File: config.mk
export PLATFORM = ihp-sg13g2
export DESIGN_NAME = error_sampler
export DESIGN_NICKNAME = d
export VERILOG_FILES = /design/src/rtl/error_sampler.sv
export SDC_FILE = /design/constraint.sdc
export NUM_CORES = 1
export LEC_CHECK = 0
export BUFFER_PORTS_ARGS = -buffer_cell sg13g2_buf_2
export CAP_MARGIN = 20
export CORE_UTILIZATION = 50
export CTS_BUF_LIST = sg13g2_buf_8
export CTS_CLUSTER_SIZE = 5
export DETAILED_ROUTE_END_ITERATION = 8
export PLACE_DENSITY = 0.77
export SLEW_MARGIN = 10
export SYNTH_ARGS = -nofsm -noshare
export SYNTH_HDL_FRONTEND = slang
export SYNTH_SLANG_ARGS = --single-unit
File: constraint.sdc
create_clock -name clk -period 2.8 [get_ports clk]
set_clock_uncertainty 0.2 [all_clocks]
set_input_delay 0.42 -clock clk [delete_from_list [all_inputs] [get_ports clk]]
set_output_delay 0.42 -clock clk [all_outputs]
set_load 0.005 [all_outputs]
File: src/rtl/error_sampler.sv
// rtl/error_sampler.sv - PID sample-rate front end: period tick, ADC request, saturated error and difference
// Paces one ADC conversion per DIV enabled cycles and turns each returned sample into ek/dek plus an en_k strobe.
module error_sampler #(
  parameter int W   = 12,
  parameter int DIV = 100
) (
  input  logic         clk,
  input  logic         rst_n,
  input  logic         enable,
  input  logic         clr_missed,
  input  logic [W-1:0] ref_in,
  input  logic [W-1:0] adc_data,
  input  logic         adc_valid,
  output logic         adc_start,
  output logic [W-1:0] ek,
  output logic [W-1:0] dek,
  output logic         en_k,
  output logic         missed
);

  localparam int CW = $clog2(DIV);

  typedef enum logic [1:0] {IDLE, WAIT, CALC} state_t;

  state_t         state_q, state_d;
  logic [CW-1:0]  cnt_q, cnt_d;
  logic           adc_start_q, adc_start_d;
  logic           en_k_q, en_k_d;
  logic           missed_q, missed_d;
  logic [W-1:0]   ek_q, ek_d;
  logic [W-1:0]   dek_q, dek_d;
  logic [W-1:0]   y_q, y_d;
  logic [W-1:0]   r_q, r_d;
  logic           tick;
  logic [W:0]     diff_e;
  logic [W-1:0]   ek_new;
  logic [W:0]     diff_de;

  // Clamp a W+1 bit two's complement value into the W-bit signed range.
  function automatic logic [W-1:0] sat(input logic [W:0] v);
    if (v[W] != v[W-1]) begin
      sat = v[W] ? {1'b1, {(W-1){1'b0}}} : {1'b0, {(W-1){1'b1}}};
    end else begin
      sat = v[W-1:0];
    end
  endfunction

  assign tick = enable && (cnt_q == CW'(DIV - 1));

  always_comb begin
    cnt_d = cnt_q;
    if (enable) begin
      cnt_d = tick ? '0 : cnt_q + CW'(1);
    end
  end

  always_comb begin
    diff_e  = {r_q[W-1], r_q} - {y_q[W-1], y_q};
    ek_new  = sat(diff_e);
    diff_de = {ek_new[W-1], ek_new} - {ek_q[W-1], ek_q};
  end

  always_comb begin
    state_d     = state_q;
    adc_start_d = 1'b0;
    en_k_d      = 1'b0;
    missed_d    = missed_q & ~clr_missed;
    ek_d        = ek_q;
    dek_d       = dek_q;
    y_d         = y_q;
    r_d         = r_q;
    case (state_q)
      IDLE: begin
        if (tick) begin
          state_d     = WAIT;
          adc_start_d = 1'b1;
        end
      end
      WAIT: begin
        // A returning sample takes priority over a period tick landing on the same edge.
        if (adc_valid) begin
          y_d     = adc_data;
          r_d     = ref_in;
          state_d = CALC;
        end else if (tick) begin
          missed_d    = 1'b1;
          adc_start_d = 1'b1;
        end
      end
      CALC: begin
        ek_d    = ek_new;
        dek_d   = sat(diff_de);
        en_k_d  = 1'b1;
        state_d = IDLE;
      end
      default: state_d = IDLE;
    endcase
  end

  always_ff @(posedge clk or negedge rst_n) begin
    if (!rst_n) begin
      state_q     <= IDLE;
      cnt_q       <= '0;
      adc_start_q <= 1'b0;
      en_k_q      <= 1'b0;
      missed_q    <= 1'b0;
      ek_q        <= '0;
      dek_q       <= '0;
      y_q         <= '0;
      r_q         <= '0;
    end else begin
      state_q     <= state_d;
      cnt_q       <= cnt_d;
      adc_start_q <= adc_start_d;
      en_k_q      <= en_k_d;
      missed_q    <= missed_d;
      ek_q        <= ek_d;
      dek_q       <= dek_d;
      y_q         <= y_d;
      r_q         <= r_d;
    end
  end

  assign adc_start = adc_start_q;
  assign en_k      = en_k_q;
  assign missed    = missed_q;
  assign ek        = ek_q;
  assign dek       = dek_q;

endmodule

# Yosys cells after proc, flatten, opt, wreduce, memory -nomap -nowiden
# Cells that the tools add are included.
dict set report word_totals {
  register_bits 60
  inputBits 29
}
dict set report classes {
  n_addsub 3
  eq_ne 7
  n_mux 15
  bitwise_logic 2
  reduce_logical 4
}
# cell count
set ops {}
lappend ops {{$mux 12} 4}
lappend ops {{$sub 12x12->13} 2}
lappend ops {{$add 7x1->7 const B} 1}
lappend ops {{$eq 7x7->1 const B} 1}
lappend ops {{$mux 7} 1}
lappend ops {{$mux 1} 6}
lappend ops {{$mux 2} 2}
lappend ops {{$ne 2x2->1 const B} 2}
lappend ops {{$pmux 2 s2} 1}
lappend ops {{$reduce_and 2->1} 2}
lappend ops {{$eq 2x1->1 const B} 1}
lappend ops {{$eq 2x2->1 const B} 1}
lappend ops {{$logic_not 2->1} 1}
lappend ops {{$ne 1x1->1} 2}
lappend ops {{$pmux 1 s2} 1}
lappend ops {{$and 1x1->1} 1}
lappend ops {{$logic_and 1x1->1} 1}
lappend ops {{$not 1->1} 1}

# Depth between registers and ports, before layout
# Gate-level depths: netlist (run 1).
dict set report depth {
  word_depth 6
  ltp_mapped 18
}

# Worst setup path before layout (run 1)
# Ideal clock, no wire load.
dict set report synth_timing {
  kind {reg-to-reg}
  start {register y_q[3]}
  end {register dek_q[4], in the netlist dek[4]}
  setup_ps 125
  arrival_ps 2200
  path_slack_ps 275
  stages_incl_launch_ff 19
  cell_sequence {dfrbpq_1 -> buf_16 -> nand2b_1 -> a21oi_2 -> or4_1 -> buf_1 -> a221oi_1 -> buf_2 -> nand3b_1 -> o21ai_1 -> a22oi_1 -> a22oi_1 -> nor4_2 -> a21o_2 -> a22oi_1 -> o21ai_1 -> buf_8 -> a21oi_2 -> a21oi_2}
}
dict set report synth_via {
  elab_chain_len 6
  elab_cells_between_ends 8
}
# item line
set synth_rtl {}
lappend synth_rtl {{start: declaration} 32} ;# logic [W-1:0] y_q, y_d;
lappend synth_rtl {{start signal: assignment} 119} ;# y_q <= y_d;
lappend synth_rtl {{$sub 12x12->13 *} 58} ;# diff_e = {r_q[W-1], r_q} - {y_q[W-1], y_q};
lappend synth_rtl {{$mux 12 or $ne 1x1->1 (tied branches)} {42, 41}}
lappend synth_rtl {{$mux 12 *} 41} ;# if (v[W] != v[W-1]) begin
lappend synth_rtl {{$sub 12x12->13 *} 60} ;# diff_de = {ek_new[W-1], ek_new} - {ek_q[W-1], ek_q};
lappend synth_rtl {{$mux 12 or $ne 1x1->1 (tied branches)} {42, 41}}
lappend synth_rtl {{$mux 12 *} 41}
lappend synth_rtl {{end signal: assignment} 118} ;# dek_q <= dek_d;
lappend synth_rtl {{end: declaration} 31} ;# logic [W-1:0] dek_q, dek_d;
# Mark *: on every way between the ends. The rest lies on a longest branch, timed or not.
# A chain may end at the register's enable or synchronous reset.

# Worst setup path in the final report (run 1)
dict set report layout_timing {
  start {register y_q[4]}
  end {register dek_q[8], in the netlist dek[8]}
}
# Same word-level chain as after synthesis.

==> out/qor.yml, run 1 <==
setup_path:
  cp_slowest_stage_delay_ps: 260
  arrival_ps: 2550
  end_kind: "flip-flop"
  critPathMaxFanout: 8
  criticalPathCategory: "reg2reg"
  required_ps: 2700
  worst-path-buf-inv: 4
  cp_cell_sequence: "inv_1, a21oi_2, or4_1, a221oi_1, buf_2, nand2b_1, or3_1, nand3_1, a221oi_1, a21oi_1, a21oi_2, buf_2, nand4_1, nand3_1, buf_2, o21ai_1, o21ai_1"
  cpMostUsedCell: "buf_2"
  crit_family: "simple AND/OR/NAND/NOR gates"
  start_kind: "flip-flop"
  critical-path-slowest-cell: "or4_1"
sta:
  finalWorstSetupSlack_ps: 142
  drv_slew: 0
  maxSlewHeadroom_pct: 84.6
  max_clock_freq_ghz: 0.376
  tightest_slew_ps: 387
  setup_viol: 0
  drv_fanout: 1
  hold_viol_final: 0
  finalCritPeriodShare_pct: 94.9
  period_minus_slack_ps: 2660
cts:
  root_buffer: "buf_8"
  htreeDepth: 4
  cts_tree: "built"
  cts_buffers: 17
  insertion_delay_ps: 220
  cts_sinks: 60
  ctsLongestPathBuffers: 2
  clk_pin_slew_ps: 30
  hold_buffers: 0
layout:
  finalNetCount: 642
  areaGrowthSynthToFinish_pct: 17.3
  drive_gt1_share_pct: 20.3
  final_cell_count_no_fill: 615
  fillers: 746
  diodes: 0
route:
  wl_metal4_um: 453
  num_vias: 3825
  drt_iter0_drc: 271
  drtAntennaViolNets: 0
  wirelength_mm: 14.1
  firstDrtPassIters: 4
  wl_metal2_mm: 7.80
  via_per_inst: 6.22
  drcViolationCount: 0
  wl_metal3_mm: 5.87
  wire_per_inst_um: 23.0
placed_design:
  port_buffers: 55
  dp_slack_ps: 71.4
  gp_congestion: 0.469
  dp_hpwl_mm: 10.8
  dpl.cell_count: 569
floorplan:
  coreArea_um2: 14100
  start_util_pct: 51.8
  die_x_um: 156
  die_y_um: 156
  tap_cells: 0
  io_pins: 56
  core.rowCount: 31
  die_area_um2: 24300
power:
  totalPowerFinal_mw: 1.98
  ir_worst_vdd_uv: 4240
  power.static_leakage_nw: 397
  powerDensity_nw_per_um2: 231
yosys:
  synth_top_area_share_pct: 40.2
  synth.most_common_cell: "o21ai_1"
  synth_area_um2: 7320
  syn_nets: 527
  synthTopCellsByArea: "dfrbpq_1, o21ai_1, nand2_1"
  synth.distinct_cells: 34
  syn_inst: 498
  ys.flop_type: "dfrbpq_1"
  synth_warnings: 1
  ys_seq_area_share_pct: 40.2
  ys_ff_latch: 60
  synth_commonest_cells: "o21ai_1, nand2_1, dfrbpq_1"
  synth_area_leader_cell: "dfrbpq_1"
  synthesis.area_per_instance_um2: 14.7
run_status:
  status: "finished with violations"
  violations: "max-fanout violations"
min_path:
  hp-class: "reg2reg"
grt:
  grt_pass1_vias: 3656
  grt_max_degree: 17
  grt_overflow: 0
  grt_use_total_pct: 7.78
  antenna_found_initial: 0
  grt_pass1_wl_mm: 21.9
job:
  drv_cap: 0
[metrics by stage]
stage / util [%] / setup TNS, ps / area (um2) / hold WS (ps)
3_5_place_dp: 55.8 / 0 / 7870 / 62.5
5_1_grt: 60.8 / -157 / 8580 / 89.8
4_1_cts: 58.8 / 0 / 8300 / 76.3
6_report: 60.8 / 0 / 8580 / 74.8
2_1_floorplan: - / 0 / 7320 / 49.6
3_3_place_gp: 55.8 / 0 / 7870 / 64.4
[final timing paths]
check | slack, ps | cells past startpoint | startpoint | to
worst max register to register | 140 | 17 | y_q[4]$_DFFE_PN0P_ | dek[8]$_DFFE_PN0P_
worst min register to register | 70 | 1 | state_q[1]$_DFFE_PN0P_ | state_q[0]$_DFFE_PN0P_
min in group asynchronous | 230 | 1 | rst_n | y_q[3]$_DFFE_PN0P_
worst max-delay path | 140 | 17 | y_q[4]$_DFFE_PN0P_ | dek[8]$_DFFE_PN0P_
worst min-delay path | 70 | 1 | state_q[1]$_DFFE_PN0P_ | state_q[0]$_DFFE_PN0P_
max in group asynchronous | 1610 | 3 | rst_n | ek[1]$_DFFE_PN0P_
[power breakdown]
group | internal [mW] | switching (mW)
registers | 1.18 | 0.0274
clock network | 0.445 | 0.254
logic | 0.0372 | 0.0357
total | 1.67 | 0.317
[placed cells by master (no fill, tap or decap), drive strengths merged]
cell type  count
nor3          11
nand3         12
or4            2
or3            3
nor2          29
and3           5
nor4           5
nand3b         7
a221oi        16
a21oi         50
or2            4
nor2b         15
and2           9
inv           38
buf          139
nand2         61
a22oi         11
nand4          4
dfrbpq        60
xnor2         28
a21o           5
o21ai         64
nand2b        19
mux2          12
xor2           6
[cells by family after synthesis]
logic type / synth area share, %
AO/OA/AOI/OAI: 21.6
XOR/XNOR: 6.74
buffers and inverters: 6.15
flip-flops: 40.2
multiplexers: 2.98
AND/OR/NAND/NOR: 22.3
[registers in the layout, summed over array words and instances, names as in the netlist]
| name | flops |
|---|---|
| missed | 1 |
| adc_start | 1 |
| en_k | 1 |
| dek | 12 |
| state_q | 2 |
| cnt_q | 7 |
| ek | 12 |
| y_q | 12 |
| r_q | 12 |
[metal layers]
layer / global-route usage (%) / share of wire (%)
Metal5: 0 / 0.13
Metal3: 12.2 / 42
Metal4: 0 / 3.2
Metal2: 19.7 / 55
[worst register-to-register path: stages (launching register included)]
cell and delay [ps]:
dfrbpq_1 210, inv_1 110, a21oi_2 120, or4_1 260
a221oi_1 140, buf_2 150, nand2b_1 130, or3_1 140
nand3_1 130, a221oi_1 220, a21oi_1 80, a21oi_2 80
buf_2 100, nand4_1 110, nand3_1 110, buf_2 130
o21ai_1 60, o21ai_1 40
[what timing repair did]
action	CTS	global route
endpoints found under the setup margin	0	11
setup buffers	0	25
gates resized for setup	0	17
[layout make-up]
class	instances	area [um2]	area share, %
multi-input cells	378	3980	46.3
flip-flops and latches	60	2940	34.3
repair buffers	122	1050	12.3
clock buffers	17	401	4.67
inverters	34	185	2.16
clock inverters	4	21.8	0.254
No activity file was read; power rests on OpenSTA's default activity.
==> run 2: changes to the inputs <==
Settings changed: CELL_PAD_IN_SITES_DETAIL_PLACEMENT set to 1, CELL_PAD_IN_SITES_GLOBAL_PLACEMENT set to 1, CORE_MARGIN set to 30, CORE_UTILIZATION 50 to 47, PLACE_DENSITY 0.77 to 0.89.
==> run 2 against run 1 <==
Die area increased by 40%. Routed wire length increased by 24%. Sequential power hardly changed. Power increased by 0.39%. Register-to-register slack lost 50 ps. Non-clock buffer count is 16 higher. Clock power is essentially flat. Global-route usage shrank 1.4 points. Largest cell class unchanged. First-iteration DRC count down 24%. Critical path depth rose by 1. The flow still finishes with violations (max-fanout violations). Sequential share of layout area down 0.56 points. Combinational power up 3.2%.
==> out/qor.yml, run 2 (synthesis gave the netlist of run 1 again) <==
job:
  drv_cap: 0
power:
  ir_worst_vdd_uv: 5840
  seqPwrFrac_pct: 61.1
  powerDensity_nw_per_um2: 228
  swShare_pct: 16.3
  power_frac_comb_pct: 3.8
  power.internal_mw: 1.67
  power.static_leakage_nw: 370
  clock_power_share_pct: 35.1
  p_switching_mw: 0.324
sta:
  finalCritPeriodShare_pct: 96.9
  period_minus_slack_ps: 2710
  hold_viol_final: 0
  fin_hold_ws_ps: 76.3
  tightest_slew_ps: 428
  max_clock_freq_ghz: 0.369
  rsz0062_at_grt: "true"
  maxSlewHeadroom_pct: 82.9
  setup_viol: 0
  drv_fanout: 1
  drv_slew: 0
min_path:
  hp-class: "reg2reg"
  hold_depth: 1
floorplan:
  die_area_um2: 34100
  io_pins: 56
  core.rowCount: 32
  die_y_um: 185
  die_x_um: 185
  tap_cells: 0
  start_util_pct: 48.7
  coreArea_um2: 15000
placed_design:
  dpl.cell_count: 568
  gp_congestion: 0.491
  port_buffers: 55
  dp_hpwl_mm: 12.8
layout:
  areaGrowthSynthToFinish_pct: 19.4
  drive_gt1_share_pct: 20.8
  fillers: 1067
  mostFrequentLayoutCells: "buf_1, o21ai_1, nand2_1, buf_2, dfrbpq_1"
  diodes: 0
  fin_util_pct: 58.1
  final_cell_count_no_fill: 631
  mostFrequentLayoutCell: "buf_1"
  seqCellArea_um2: 2950
  finalNetCount: 658
  multiInputGateArea_um2: 4000
cts:
  cts_sinks: 60
  insertion_delay_ps: 230
  clk_pin_slew_ps: 30
  ctsLongestPathBuffers: 2
  htreeDepth: 4
  root_buffer: "buf_8"
  cts_tree: "built"
  cts_buffers: 17
  hold_buffers: 0
grt:
  grt_use_total_pct: 6.39
  grt_max_degree: 17
  grt_pass1_vias: 3924
  antenna_found_initial: 0
  grt_pass1_wl_mm: 25.1
  grt_overflow: 0
run_status:
  status: "finished with violations"
  violations: "max-fanout violations"
route:
  firstDrtPassIters: 4
  drt_iter0_drc: 207
  drtAntennaViolNets: 0
  via_per_inst: 6.38
  wire_per_inst_um: 27.7
  num_vias: 4023
  wirelength_mm: 17.5
  drcViolationCount: 0
setup_path:
  end_kind: "flip-flop"
  start_kind: "flip-flop"
  criticalPathCategory: "reg2reg"
  arrival_ps: 2610
  required_ps: 2700
  r2r_cells: 18
  critPathMaxFanout: 4
==> run 2: changes by cell type in the layout (fill, tap and decap cells not counted), moves of 2 or more <==
cell / delta
buf_1: +20
nor2b_2: +2
inv_2: +2
dfrbpq_2: +3
nor2b_1: -2
buf_2: -5
inv_1: -2
dfrbpq_1: -3
==> run 2: power groups by stage <==
stage          combinational [mW]  clock [mW]  sequential, mW
5_1_grt                    0.0821       0.751            1.22
4_1_cts                    0.0744       0.710            1.21
3_3_place_gp               0.0686           0            1.22
3_5_place_dp               0.0735           0            1.22
2_1_floorplan              0.0485           0            1.21
6_report                   0.0753       0.699            1.22
==> run 2: worst paths after layout <==
| check | start | endpoint | slack, ps |
|---|---|---|---|
| worst max register to register | r_q[0]$_DFFE_PN0P_ | dek[8]$_DFFE_PN0P_ | 90 |
| worst max-delay path | r_q[0]$_DFFE_PN0P_ | dek[8]$_DFFE_PN0P_ | 90 |
| max in group asynchronous | rst_n | adc_start$_DFF_PN0_ | 1560 |
| worst min-delay path | state_q[1]$_DFFE_PN0P_ | state_q[0]$_DFFE_PN0P_ | 80 |
| worst min register to register | state_q[1]$_DFFE_PN0P_ | state_q[0]$_DFFE_PN0P_ | 80 |
| min in group asynchronous | rst_n | r_q[10]$_DFFE_PN0P_ | 240 |
==> run 2: through the flow <==
step	area [um2]	total power, mW	TNS, ps	worst slack [ps]
3_5_place_dp	7880	1.30	-944	-115
4_1_cts	8350	2.00	0	37.5
2_1_floorplan	7320	1.26	0	275
6_report	8740	1.99	0	88.2
5_1_grt	8740	2.05	-1080	-112
3_3_place_gp	7880	1.29	0	117
==> run 2: worst max-delay path: stages (launching register included) <==
cell and delay (ps):
dfrbpq_2 190, nand2b_2 130, a221oi_1 190, buf_1 130
nor4_2 60, o21ai_1 140, buf_2 120, buf_1 80
a22oi_1 130, a21oi_2 140, xnor2_1 110, nand2b_1 110
nor4_2 170, a21o_2 140, a22oi_1 80, o21ai_1 180
buf_2 150, o21ai_1 50, o21ai_1 80
==> run 2: timing repair <==
| item | in CTS | in global routing |
|---|---|---|
| setup endpoints to repair | 11 | 11 |
| setup buffers | 5 | 37 |
| endpoints found under the hold margin | 0 | 0 |
| pin swaps | 4 | 27 |
| resized for setup | 1 | 26 |
==> run 2: routing by layer <==
metal / routed length [um] / GRT usage, %
Metal2: 9670 / 16.7
Metal3: 7010 / 9.48
Metal4: 785 / 0.169
Metal5: 37 / 0
==> run 2: layout make-up <==
type	count	share of cell area, %
clock inverters	4	0.249
clock buffers	17	4.59
inverters	34	2.16
multi-input cells	378	45.8
flip-flops and latches	60	33.7
repair buffers	138	13.5
